## config.mk

```make
export PLATFORM = ihp-sg13g2
export DESIGN_NAME = rlbp_serial_capture
export DESIGN_NICKNAME = d
export VERILOG_FILES = /design/src/rtl/rlbp_cap_pkg.sv /design/src/rtl/rlbp_cap_fifo.sv /design/src/rtl/rlbp_serial_capture.sv
export SDC_FILE = /design/constraint.sdc
export NUM_CORES = 1
export LEC_CHECK = 0
export BUFFER_PORTS_ARGS = -buffer_cell sg13g2_buf_2
export CAP_MARGIN = 20
export CORE_MARGIN = 35
export CORE_UTILIZATION = 55
export CTS_CLUSTER_SIZE = 4
export DETAILED_ROUTE_END_ITERATION = 6
export HOLD_SLACK_MARGIN = 0.05
export PLACE_DENSITY = 0.78
export SETUP_SLACK_MARGIN = 0.1
export SYNTH_ARGS = -nofsm -noshare
export SYNTH_HDL_FRONTEND = slang
export SYNTH_SLANG_ARGS = --single-unit
```

## constraint.sdc

```tcl
create_clock -name clk -period 1.7 [get_ports clk]
set_input_delay 0.34 -clock clk [delete_from_list [all_inputs] [get_ports clk]]
set_output_delay 0.34 -clock clk [all_outputs]
set_load 0.005 [all_outputs]
```

## src/rtl/rlbp_cap_pkg.sv

```systemverilog
// Shared definitions for the RLBP serial capture block: register offsets,
// STATUS/CTRL bit positions and the packed STATUS word.
package rlbp_cap_pkg;

  // Register offsets within the 16-byte decode window
  localparam logic [3:0] OFS_DATA   = 4'h0;
  localparam logic [3:0] OFS_STATUS = 4'h4;
  localparam logic [3:0] OFS_CTRL   = 4'h8;

  // STATUS bit positions
  localparam int ST_EMPTY     = 0;
  localparam int ST_FULL      = 1;
  localparam int ST_OVF       = 2;
  localparam int ST_UDF       = 3;
  localparam int ST_COUNT_LSB = 8;

  // CTRL bit positions
  localparam int CTRL_EN      = 0;
  localparam int CTRL_CLR     = 1;
  localparam int CTRL_THR_LSB = 8;

  localparam int THR_W       = 6;
  localparam int CNT_FIELD_W = 7;

  typedef struct packed {
    logic [16:0]            rsvd_hi;
    logic [CNT_FIELD_W-1:0] count;
    logic [3:0]             rsvd_lo;
    logic                   udf;
    logic                   ovf;
    logic                   full;
    logic                   empty;
  } status_t;

  // CTRL read-back word; clr always reads 0
  function automatic logic [31:0] ctrl_word(input logic en, input logic [THR_W-1:0] thr);
    return {18'b0, thr, 7'b0, en};
  endfunction

endpackage

```

## src/rtl/rlbp_cap_fifo.sv

```systemverilog
// Synchronous FIFO for captured codes. Pointers carry one extra wrap bit so
// full/empty come from an MSB compare. flush_i empties the FIFO and discards
// any push/pop presented in the same cycle.
//
// Handshake: push_i is a valid strobe with no ready; a push while full (and
// not popped in the same cycle) is dropped and flagged on drop_o. pop_i while
// empty is ignored.
module rlbp_cap_fifo #(
  parameter int DATA_W = 8,
  parameter int DEPTH  = 16,
  localparam int AW    = $clog2(DEPTH)
) (
  input  logic              clk,
  input  logic              rst,
  input  logic              push_i,
  input  logic [DATA_W-1:0] push_data_i,
  input  logic              pop_i,
  input  logic              flush_i,
  output logic [DATA_W-1:0] head_o,
  output logic              full_o,
  output logic              empty_o,
  output logic [AW:0]       count_o,
  output logic              drop_o
);

  logic [DATA_W-1:0] mem_q [DEPTH];
  logic [AW:0]       wr_ptr_q, wr_ptr_d;
  logic [AW:0]       rd_ptr_q, rd_ptr_d;
  logic              do_push, do_pop;

  assign empty_o = (wr_ptr_q == rd_ptr_q);
  assign full_o  = (wr_ptr_q[AW] != rd_ptr_q[AW]) &&
                   (wr_ptr_q[AW-1:0] == rd_ptr_q[AW-1:0]);
  assign count_o = wr_ptr_q - rd_ptr_q;
  assign head_o  = mem_q[rd_ptr_q[AW-1:0]];

  // A push into a full FIFO still lands when a pop frees the slot that cycle
  assign do_pop  = pop_i & ~empty_o & ~flush_i;
  assign do_push = push_i & (~full_o | do_pop) & ~flush_i;
  assign drop_o  = push_i & full_o & ~do_pop & ~flush_i;

  // Next pointer values
  always_comb begin
    wr_ptr_d = wr_ptr_q;
    rd_ptr_d = rd_ptr_q;
    if (flush_i) begin
      wr_ptr_d = '0;
      rd_ptr_d = '0;
    end else begin
      if (do_push) wr_ptr_d = wr_ptr_q + 1'b1;
      if (do_pop)  rd_ptr_d = rd_ptr_q + 1'b1;
    end
  end

  // Pointer registers
  always_ff @(posedge clk) begin
    if (rst) begin
      wr_ptr_q <= '0;
      rd_ptr_q <= '0;
    end else begin
      wr_ptr_q <= wr_ptr_d;
      rd_ptr_q <= rd_ptr_d;
    end
  end

  // Storage write; contents are don't-care until pointed at
  always_ff @(posedge clk) begin
    if (do_push) mem_q[wr_ptr_q[AW-1:0]] <= push_data_i;
  end

endmodule

```

## src/rtl/rlbp_serial_capture.sv

```systemverilog
// RLBP serial capture: deserializes the RLBP bit stream into DATA_W-bit codes,
// buffers them in a FIFO and exposes DATA/STATUS/CTRL as a Wishbone slave.
// Optional build macro RLBP_CAP_IRQ_EN enables the fill-threshold interrupt
// and the CTRL.thr field; without it irq_o is 0 and thr reads 0.
module rlbp_serial_capture
  import rlbp_cap_pkg::*;
#(
  parameter int          DATA_W     = 8,
  parameter int          FIFO_DEPTH = 16,
  parameter logic [31:0] BASE_ADR   = 32'h3000_0100
) (
  input  logic        clk,
  input  logic        rst,
  input  logic        s_data_i,
  input  logic        s_bit_en_i,
  input  logic        s_sync_i,
  input  logic        wbs_stb_i,
  input  logic        wbs_cyc_i,
  input  logic        wbs_we_i,
  input  logic [3:0]  wbs_sel_i,
  input  logic [31:0] wbs_adr_i,
  input  logic [31:0] wbs_dat_i,
  output logic        wbs_ack_o,
  output logic [31:0] wbs_dat_o,
  output logic        irq_o
);

  localparam int CW = $clog2(DATA_W);
  localparam int AW = $clog2(FIFO_DEPTH);

  // Deserializer state
  logic [CW-1:0]     bit_cnt_q, bit_cnt_d;
  logic [DATA_W-1:0] shreg_q, shreg_d;
  logic              word_done;
  logic              push_q;
  logic [DATA_W-1:0] word_q;

  // Registers and flags
  logic              en_q;
  logic              ovf_q, ovf_d;
  logic              udf_q, udf_d;
  logic [THR_W-1:0]  thr;

  // Wishbone
  logic              ack_q;
  logic [31:0]       dat_q;
  logic              hit, acc;
  logic [3:0]        ofs;
  logic              data_rd, status_wr, ctrl_wr, clr;
  logic [31:0]       rd_word;
  status_t           status;

  // FIFO
  logic [DATA_W-1:0] fifo_head;
  logic              fifo_full, fifo_empty, fifo_drop;
  logic [AW:0]       fifo_count;

  // Wishbone decode: one access per two clocks since ack_q blocks re-acceptance
  assign hit       = wbs_cyc_i & wbs_stb_i & (wbs_adr_i[31:4] == BASE_ADR[31:4]);
  assign acc       = hit & ~ack_q;
  assign ofs       = wbs_adr_i[3:0];
  assign data_rd   = acc & ~wbs_we_i & (ofs == OFS_DATA);
  assign status_wr = acc & wbs_we_i & wbs_sel_i[0] & (ofs == OFS_STATUS);
  assign ctrl_wr   = acc & wbs_we_i & wbs_sel_i[0] & (ofs == OFS_CTRL);
  assign clr       = ctrl_wr & wbs_dat_i[CTRL_CLR];

  // Deserializer next state: shift on bit enable, resync or clr restart the word
  always_comb begin
    bit_cnt_d = bit_cnt_q;
    shreg_d   = shreg_q;
    word_done = 1'b0;
    if (en_q) begin
      if (s_bit_en_i) shreg_d = {shreg_q[DATA_W-2:0], s_data_i};
      if (s_sync_i) begin
        bit_cnt_d = s_bit_en_i ? CW'(1) : '0;
      end else if (s_bit_en_i) begin
        if (bit_cnt_q == CW'(DATA_W - 1)) begin
          bit_cnt_d = '0;
          word_done = 1'b1;
        end else begin
          bit_cnt_d = bit_cnt_q + 1'b1;
        end
      end
    end
    if (clr) bit_cnt_d = '0;
  end

  // Deserializer registers; a completed word is pushed on the following clock
  always_ff @(posedge clk) begin
    if (rst) begin
      bit_cnt_q <= '0;
      shreg_q   <= '0;
      push_q    <= 1'b0;
      word_q    <= '0;
    end else begin
      bit_cnt_q <= bit_cnt_d;
      shreg_q   <= shreg_d;
      push_q    <= word_done & ~clr;
      if (word_done) word_q <= shreg_d;
    end
  end

  rlbp_cap_fifo #(
    .DATA_W (DATA_W),
    .DEPTH  (FIFO_DEPTH)
  ) u_fifo (
    .clk         (clk),
    .rst         (rst),
    .push_i      (push_q),
    .push_data_i (word_q),
    .pop_i       (data_rd),
    .flush_i     (clr),
    .head_o      (fifo_head),
    .full_o      (fifo_full),
    .empty_o     (fifo_empty),
    .count_o     (fifo_count),
    .drop_o      (fifo_drop)
  );

  // Sticky flags: events set, write-1 clears, clr wipes both
  always_comb begin
    ovf_d = ovf_q;
    udf_d = udf_q;
    if (status_wr && wbs_dat_i[ST_OVF]) ovf_d = 1'b0;
    if (status_wr && wbs_dat_i[ST_UDF]) udf_d = 1'b0;
    if (fifo_drop)                      ovf_d = 1'b1;
    if (data_rd && fifo_empty)          udf_d = 1'b1;
    if (clr) begin
      ovf_d = 1'b0;
      udf_d = 1'b0;
    end
  end

  // Control and flag registers
  always_ff @(posedge clk) begin
    if (rst) begin
      en_q  <= 1'b0;
      ovf_q <= 1'b0;
      udf_q <= 1'b0;
    end else begin
      if (ctrl_wr) en_q <= wbs_dat_i[CTRL_EN];
      ovf_q <= ovf_d;
      udf_q <= udf_d;
    end
  end

`ifdef RLBP_CAP_IRQ_EN
  logic [THR_W-1:0] thr_q;
  logic             irq_q;

  // Threshold register and registered fill/overflow interrupt
  always_ff @(posedge clk) begin
    if (rst) begin
      thr_q <= '0;
      irq_q <= 1'b0;
    end else begin
      if (ctrl_wr) thr_q <= wbs_dat_i[CTRL_THR_LSB +: THR_W];
      irq_q <= (en_q && (8'(fifo_count) >= 8'(thr_q)) && (thr_q != '0)) || ovf_q;
    end
  end

  assign thr   = thr_q;
  assign irq_o = irq_q;
`else
  assign thr   = '0;
  assign irq_o = 1'b0;
`endif

  // Read data mux; empty DATA reads and unmapped offsets return 0
  always_comb begin
    status       = '0;
    status.count = CNT_FIELD_W'(fifo_count);
    status.udf   = udf_q;
    status.ovf   = ovf_q;
    status.full  = fifo_full;
    status.empty = fifo_empty;
    rd_word      = '0;
    case (ofs)
      OFS_DATA:   if (!fifo_empty) rd_word = 32'(fifo_head);
      OFS_STATUS: rd_word = status;
      OFS_CTRL:   rd_word = ctrl_word(en_q, thr);
      default:    rd_word = '0;
    endcase
  end

  // Ack and read data registered together; data is 0 whenever ack is low
  always_ff @(posedge clk) begin
    if (rst) begin
      ack_q <= 1'b0;
      dat_q <= '0;
    end else begin
      ack_q <= acc;
      dat_q <= (acc && !wbs_we_i) ? rd_word : '0;
    end
  end

  assign wbs_ack_o = ack_q;
  assign wbs_dat_o = dat_q;

  logic unused_ok;
  assign unused_ok = ^{wbs_sel_i[3:1], wbs_dat_i};

endmodule
```

==> flow_metrics.env, run 1 <==
export IMPL_grt_overflow=0
export IMPL_vias=6019
export IMPL_synth_seq_area_share_pct=53.9
export IMPL_first_global_vias=6418
export IMPL_finalSetupViolations=0
export IMPL_crit_arrival_ns=1.74
export IMPL_cp_start_kind="register"
export IMPL_hpwlAfterDp_mm=21.8
export IMPL_synth_flop_cell="dfrbpq_1"
export IMPL_io_buffers=58
export IMPL_cts_tree="built"
export IMPL_fin_util_pct=70.1
export IMPL_vdd_ir_drop_max_v=0.00841
export IMPL_critPathKind="register to register"
export IMPL_p_per_area_mw_per_mm2=498
export IMPL_layout_common_cells="dfrbpq_1, tiehi, mux2_1"
export IMPL_core_area_mm2=0.0286
export IMPL_htreeDepth=5
export IMPL_synth_seq_cells=179
export IMPL_fp_dieW_um=242
export IMPL_io_pins=110
export IMPL_status="finished with violations"
export IMPL_die_h_um=242
export IMPL_finalMaxSlewViolations=0
export IMPL_first_pass_iters=4
export IMPL_end_kind="register"
export IMPL_root_buffer="buf_8"
export IMPL_via_per_inst=5.74
export IMPL_wl_per_cell_um=28.1
export IMPL_clk_pin_slew_ns=0.03
export IMPL_totalWireLength_mm=29.4
export IMPL_violations="max-fanout violations"
export IMPL_num_rows=44
export IMPL_start_util_pct=56.9
export IMPL_cts_buffer_depth=3
export IMPL_drive_gt1_share_pct=14.7
export IMPL_globalplace_congestion=0.516
export IMPL_yosys_cell_types_count=35
export IMPL_cts_sinks=179
export IMPL_drv_fanout=1
export IMPL_synthesis_area_mm2=0.0163
export IMPL_final_antenna_net_count=0
export IMPL_hold_class="input port to register"
export IMPL_insertion_delay_ns=0.38
export IMPL_areaGrowthSynthToFinish_pct=23.2
export IMPL_diodes=0
export IMPL_hold_viol=0
export IMPL_layout_setup_ws_ns=0.216
export IMPL_rsz0062_at_grt="false"
export IMPL_grt_pass1_wl_mm=45.1
export IMPL_power_total_mw=9.99
export IMPL_worstPathRequired_ns=1.96
export IMPL_syn_inst=722
export IMPL_grt_max_degree=17
export IMPL_hold_buffers=0
export IMPL_min_period_ns=1.48
export IMPL_track_usage_pct=6.71
export IMPL_cts_buffers=49
export IMPL_worstMarginPinSlew_ns=0.377
export IMPL_drc=0
export IMPL_max_freq_ghz=0.674
export IMPL_path_max_fanout=6
export IMPL_post_dp_cell_area_mm2=0.0184
export IMPL_syn_avg_cell_area_um2=22.5
export IMPL_leakage_nw=682
export IMPL_die_area_mm2=0.0586
export IMPL_antenna_found_initial=0
export IMPL_drt_first_iter_violations=217
export IMPL_fin_crit_sh_pct=87.3
export IMPL_taps=0
export IMPL_rrSetupSlack_ns=0.22
export IMPL_place_ws_ns=-0.137
export IMPL_max_cap_violations=0
export IMPL_yosys_warnings=1
export IMPL_nets=1113
export IMPL_final_area_mm2=0.0200
export IMPL_n_fill_cell=1185
export IMPL_fin_worst_skew_ns=0.00750
export IMPL_relSlewSlack_pct=85.0
final timing paths:
check / start / end / depth (start not counted)
hold / removal: rst / en_q / 2
setup / recovery: u_fifo.wr_ptr_q[2] / u_fifo.mem_q[12][2] / 8
hold reg to reg: ovf_q / ovf_q / 2
setup reg to reg: u_fifo.wr_ptr_q[2] / u_fifo.mem_q[12][2] / 8
worst max-delay path, stage by stage (launching register included):
cell and delay (ns):
dfrbpq_1 0.20, xor2_1 0.19, or4_1 0.18, nor2_2 0.09, buf_1 0.10, a221oi_1 0.21
buf_1 0.12, buf_1 0.10, mux2_1 0.17
repair_timing:
action,CTS,global route
gates resized for setup,0,2
endpoints found under the setup margin,7,52
pin swaps,4,7
setup buffers,2,6
power breakdown:
part	internal [mW]	switching [mW]
clock	2.81	1.34
sequential	5.70	0.00000000000929
combinational	0.0399	0.0886
total	8.56	1.43
synth_stat cells (18+ instances only):
master | instances | share of area (%)
inv_1 | 18 | 0.60
nor2_1 | 29 | 1.3
mux2_1 | 148 | 17
dfrbpq_1 | 179 | 54
nor2b_1 | 23 | 1.3
a21oi_1 | 24 | 1.3
nor3_1 | 29 | 1.6
buf_1 | 55 | 2.5
buf_4 | 20 | 1.8
o21ai_1 | 22 | 1.2
mux4_1 | 35 | 8.2
nand2_1 | 24 | 1.1
metal layers:
layer,wire length (µm),track usage [%],vias up
Metal1,-,-,3185
Metal2,16100,16.9,2714
Metal3,12500,10.6,118
Metal4,709,0.0737,2
Metal5,6,0,-
final cells by class:
class	count	area, µm²	area share (%)
Tie cell	199	1440	7.21
Multi-Input combinational cell	427	6440	32.1
Sequential cell	179	8770	43.8
Clock buffer	49	1500	7.50
Timing Repair Buffer	163	1720	8.56
Clock inverter	13	70.8	0.353
Inverter	18	98.0	0.489
stage by stage:
step / hold WS [ns] / cells / TNS (ns)
after global placement: 0.294 / 978 / -10.96
after global routing: 0.102 / 1048 / 0
after detailed placement: 0.297 / 978 / -9.84
final: 0.143 / 1048 / 0
after floorplan: 0.270 / 919 / 0
after CTS: 0.122 / 1042 / 0
logic make-up after synthesis:
family / Yosys count / synth area share, %
AO/OA/AOI/OAI: 67 / 4.38
AND/OR/NAND/NOR: 168 / 9.69
XOR/XNOR: 9 / 0.803
buffers and inverters: 114 / 6.46
multiplexers: 183 / 24.7
flip-flops: 179 / 53.9
other: 2 / 0.0892
state kept, by name, indices dropped and copies added, names as in the netlist, 3 cells and up, named ones only:
signal and cells:
wbs_dat_o 13, word_q 8, shreg_q 8, u_fifo.rd_ptr_q 5, u_fifo.wr_ptr_q 5, bit_cnt_q 3
u_fifo.mem_q 128
(Power assumes the default switching activity.)
==> run 2: changes to the inputs <==
RECOVER_POWER = 25   (was not set)
==> run 2 against run 1 <==
  * The flow still finishes with violations (max-fanout violations)
  * Power about the same
  * Sequential share of layout area up 0.23 points
  * Via count up 0.25%
  * Global-route usage unchanged
==> flow_metrics.env, run 2 (same netlist as run 1, synthesis figures left out) <==
export IMPL_status="finished with violations"
export IMPL_violations="max-fanout violations"
export IMPL_final_antenna_net_count=0
export IMPL_insertion_delay_ns=0.38
export IMPL_min_period_ns=1.54
export IMPL_cts_sinks=179
export IMPL_max_cap_violations=0
export IMPL_fp_dieW_um=242
export IMPL_drc=0
export IMPL_layout_common_cells="dfrbpq_1, tiehi, mux2_1"
export IMPL_drt_first_iter_violations=245
export IMPL_first_global_vias=6418
export IMPL_via_per_inst=5.76
export IMPL_rsz0062_at_grt="false"
export IMPL_largest_reg_flops=128
export IMPL_layout_setup_ws_ns=0.158
export IMPL_first_pass_iters=4
export IMPL_swShare_pct=14.3
export IMPL_htreeDepth=5
export IMPL_cts_buffers=49
export IMPL_max_freq_ghz=0.649
export IMPL_leakage_nw=685
export IMPL_tns_ns=0
export IMPL_seqPwrFrac_pct=57.1
export IMPL_totalWireLength_mm=29.4
export IMPL_cts_buffer_depth=3
export IMPL_taps=0
export IMPL_die_area_mm2=0.0586
export IMPL_crit_arrival_ns=1.80
export IMPL_p_switching_mw=1.43
export IMPL_pwr_share_clk_pct=41.6
export IMPL_grt_pass1_wl_mm=45.1
export IMPL_nets=1113
export IMPL_critPathKind="input port to register"
export IMPL_hold_viol=0
export IMPL_grt_max_degree=17
export IMPL_cp_start_kind="input port"
export IMPL_wl_per_cell_um=28.0
export IMPL_diodes=0
export IMPL_fin_crit_sh_pct=90.7
export IMPL_antenna_found_initial=0
export IMPL_place_ws_ns=-0.137
export IMPL_num_rows=44
export IMPL_post_dp_cell_area_mm2=0.0184
export IMPL_globalplace_congestion=0.516
export IMPL_path_max_fanout=7
export IMPL_io_pins=110
export IMPL_drive_gt1_share_pct=12.7
export IMPL_combPwrFrac_pct=1.3
export IMPL_grt_overflow=0
export IMPL_die_h_um=242
export IMPL_hold_class="input port to register"
export IMPL_areaGrowthSynthToFinish_pct=22.5
export IMPL_p_int_mw=8.55
export IMPL_finalSetupViolations=0
export IMPL_hpwlAfterDp_mm=21.8
export IMPL_worstMarginPinSlew_ns=0.365
export IMPL_p_per_area_mw_per_mm2=501
export IMPL_clk_pin_slew_ns=0.03
export IMPL_finalMaxSlewViolations=0
export IMPL_hold_ws_ns=0.140
export IMPL_relSlewSlack_pct=85.4
export IMPL_vias=6034
export IMPL_core_area_mm2=0.0286
export IMPL_track_usage_pct=6.71
export IMPL_fin_util_pct=69.8
export IMPL_io_buffers=58
export IMPL_worstPathRequired_ns=1.96
export IMPL_end_kind="register"
export IMPL_final_area_mm2=0.0199
export IMPL_root_buffer="buf_8"
export IMPL_cts_tree="built"
export IMPL_drv_fanout=1
export IMPL_start_util_pct=56.9
export IMPL_vdd_ir_drop_max_v=0.00842
export IMPL_fin_worst_skew_ns=0.00715
run 2: changes by cell type in the layout (fill, tap and decap cells not counted), moves of 2 or more:
cell,change
buf_1,+18
buf_2,-15
buf_8,-3
nor4_1,+2
nor4_2,-2
run 2: layout make-up:
| cell class | instances | area, µm² |
|---|---|---|
| Fill cell | 1197 | 8640 |
| Clock buffer | 49 | 1500 |
| Inverter | 18 | 98.0 |
| Clock inverter | 13 | 70.8 |
| Sequential cell | 179 | 8770 |
| Tie cell | 199 | 1440 |
| Multi-Input combinational cell | 427 | 6410 |
| Timing Repair Buffer | 163 | 1640 |
run 2: stage by stage:
step | cells | total power [mW]
2_1_floorplan | 919 | 5.83
3_3_place_gp | 978 | 5.87
3_5_place_dp | 978 | 5.87
4_1_cts | 1042 | 10.0
5_1_grt | 1048 | 10.2
6_report | 1048 | 9.98
run 2: path summary, 6_finish.rpt:
kind	cells past startpoint	slack, ns	endpoint	start
hold reg to reg	2	0.30	wbs_dat_o[3]	udf_q
hold / removal	2	0.14	en_q	rst
setup reg to reg	8	0.19	u_fifo.mem_q[12][2]	u_fifo.wr_ptr_q[2]
setup / recovery	11	0.16	u_fifo.mem_q[12][2]	wbs_adr_i[27]
run 2: critical path, cell delays in order:
cell and delay (ns):
buf_2 0.06, nor4_1 0.21, buf_1 0.12, nand4_1 0.14, nor3_1 0.12, buf_1 0.20, buf_2 0.16, a221oi_1 0.12
buf_1 0.10, buf_1 0.10, mux2_1 0.14
run 2: power groups by stage:
stage,sequential (mW),combinational (mW),clock (mW)
5_1_grt,5.70,0.144,4.39
6_report,5.70,0.126,4.15
4_1_cts,5.70,0.116,4.20
2_1_floorplan,5.75,0.0774,0
3_5_place_dp,5.75,0.115,0
3_3_place_gp,5.75,0.113,0
run 2: metal layers:
layer	track usage, %	wire, µm
Metal2	16.9	16200
Metal3	10.6	12600
Metal4	0.0737	616
Metal5	0	0
run 2: what timing repair did:
| action | in CTS | in global routing |
|---|---|---|
| hold endpoints to repair | 0 | 0 |
| gates resized for setup | 0 | 2 |
| setup endpoints to repair | 7 | 52 |
| hold buffers | 0 | 0 |
| pin swaps | 4 | 7 |
| setup buffers | 2 | 6 |
==> run 3: changes to the inputs <==
CTS_CLUSTER_SIZE = not set   (was 4)
clock period = 1.8 ns   (was 1.7 ns; I/O delays follow)
==> run 3 against run 2 <==
  * The flow still finishes with violations (max-fanout violations)
  * Power is 5.5% lower
  * Routed wire length is 4.7% lower
  * Final area down 1.1%
  * Global-route usage down 0.31 points
  * Sequential power down 5.4%
  * Largest power group unchanged
==> flow_metrics.env, run 3 (same netlist as run 1, synthesis figures left out) <==
export IMPL_status="finished with violations"
export IMPL_violations="max-fanout violations"
export IMPL_taps=0
export IMPL_cp_startpoint="u_fifo.rd_ptr_q[2]"
export IMPL_nets=1092
export IMPL_grt_overflow=0
export IMPL_end_kind="register"
export IMPL_layout_common_cells="dfrbpq_1, tiehi, mux2_1"
export IMPL_io_buffers=58
export IMPL_drt_first_iter_violations=175
export IMPL_drive_gt1_share_pct=12.0
export IMPL_path_cells="xor2_1 > or4_1 > nor2_2 > buf_1 > a221oi_1 > buf_8 > mux2_1"
export IMPL_p_per_area_mw_per_mm2=478
export IMPL_tns_ns=0
export IMPL_worstPathRequired_ns=2.05
export IMPL_via_per_inst=5.61
export IMPL_antenna_found_initial=0
export IMPL_totalWireLength_mm=28.0
export IMPL_finalMaxSlewViolations=0
export IMPL_cp_top_family="buffers and inverters"
export IMPL_root_buffer="buf_8"
export IMPL_hold_viol=0
export IMPL_n_fill_cell=1232
export IMPL_finalSetupViolations=0
export IMPL_relSlewSlack_pct=86.8
export IMPL_crit_buf_inv=2
export IMPL_hold_buffers=0
export IMPL_final_area_mm2=0.0197
export IMPL_crit_arrival_ns=1.84
export IMPL_die_h_um=242
export IMPL_stdcell_count=1027
export IMPL_htreeDepth=5
export IMPL_areaGrowthSynthToFinish_pct=21.2
export IMPL_leakage_nw=689
export IMPL_critPathKind="register to register"
export IMPL_first_global_vias=6114
export IMPL_cts_buffer_depth=3
export IMPL_io_pins=110
export IMPL_drc=0
export IMPL_fp_dieW_um=242
export IMPL_post_dp_cell_area_mm2=0.0182
export IMPL_max_cap_violations=0
export IMPL_grt_pass1_wl_mm=42.9
export IMPL_track_usage_pct=6.40
export IMPL_hold_class="input port to register"
export IMPL_slowest_delay_ns=0.25
export IMPL_rsz0062_at_grt="false"
export IMPL_final_antenna_net_count=0
export IMPL_vdd_ir_drop_max_v=0.0116
export IMPL_ctsResizeCount=0
export IMPL_die_area_mm2=0.0586
export IMPL_path_max_fanout=8
export IMPL_diodes=0
export IMPL_cp_start_kind="register"
export IMPL_r2r_start="u_fifo.rd_ptr_q[2]"
export IMPL_cts_setup_buffers=0
export IMPL_start_util_pct=56.9
export IMPL_cts_sinks=179
export IMPL_fin_crit_sh_pct=88.8
export IMPL_hpwlAfterDp_mm=21.3
export IMPL_hold_ws_ns=0.194
export IMPL_globalplace_congestion=0.513
export IMPL_slowest_stage="dfrbpq_1"
export IMPL_drv_fanout=1
export IMPL_insertion_delay_ns=0.37
export IMPL_grt_max_degree=17
export IMPL_cts_buffers=49
export IMPL_worstMarginPinSlew_ns=0.331
export IMPL_first_pass_iters=4
export IMPL_vias=5760
export IMPL_cts_tree="built"
export IMPL_num_rows=44
export IMPL_dp_cells=965
export IMPL_min_period_ns=1.60
export IMPL_hold_start="wbs_dat_i[0]"
export IMPL_core_area_mm2=0.0286
export IMPL_power_total_mw=9.43
export IMPL_max_freq_ghz=0.626
export IMPL_largest_reg_flops=128
export IMPL_fin_worst_skew_ns=0.00508
export IMPL_wl_per_cell_um=27.3
export IMPL_clk_pin_slew_ns=0.03
[run 3: changes by cell type in the layout (fill, tap and decap cells not counted)]
cell,previous run,this run
buf_2,56,49
nor4_2,2,3
buf_1,83,73
nor4_1,7,6
buf_8,53,49
[run 3: final timing paths]
path / endpoint / slack, ns / cells after the start
worst min-delay path: en_q / 0.19 / 3
worst max-delay path: u_fifo.mem_q[6][7] / 0.20 / 7
worst max register to register: u_fifo.mem_q[6][7] / 0.20 / 7
worst min register to register: wbs_dat_o[3] / 0.31 / 2
[run 3: stage by stage]
| step | utilization (%) | worst slack [ns] |
|---|---|---|
| 5_1_grt | 69.0 | 0.120 |
| 4_1_cts | 69.2 | 0.210 |
| 3_3_place_gp | 63.7 | -0.0337 |
| 2_1_floorplan | - | 0.222 |
| 6_report | 69.0 | 0.202 |
| 3_5_place_dp | 63.7 | -0.0207 |
[run 3: power breakdown]
part	switching, mW	internal, mW
sequential	0.00000000000853	5.39
clock	1.27	2.66
combinational	0.0821	0.0352
[run 3: tightest hold or removal path, delay by kind of cell]
family                 cells  cell delay [ns]
AOI/OAI and AO/OA          1             0.06
buffers and inverters      1             0.06
and+or+nand+nor            1             0.04
[run 3: layout make-up]
| cell class | instances | area [µm²] | area share, % |
|---|---|---|---|
| clock buffers | 49 | 1500 | 7.63 |
| clock inverters | 13 | 70.8 | 0.359 |
| inverters | 18 | 98.0 | 0.497 |
| multi-input cells | 427 | 6420 | 32.6 |
| flip-flops and latches | 179 | 8770 | 44.5 |
| tie cells | 199 | 1440 | 7.32 |
| repair buffers | 142 | 1410 | 7.15 |
[run 3: layer usage]
metal	track usage [%]	wire length [µm]	up-vias
Metal5	0	0	-
Metal4	0.140	487	0
Metal3	9.95	11800	65
Metal2	16.2	15700	2543
Metal1	-	-	3152
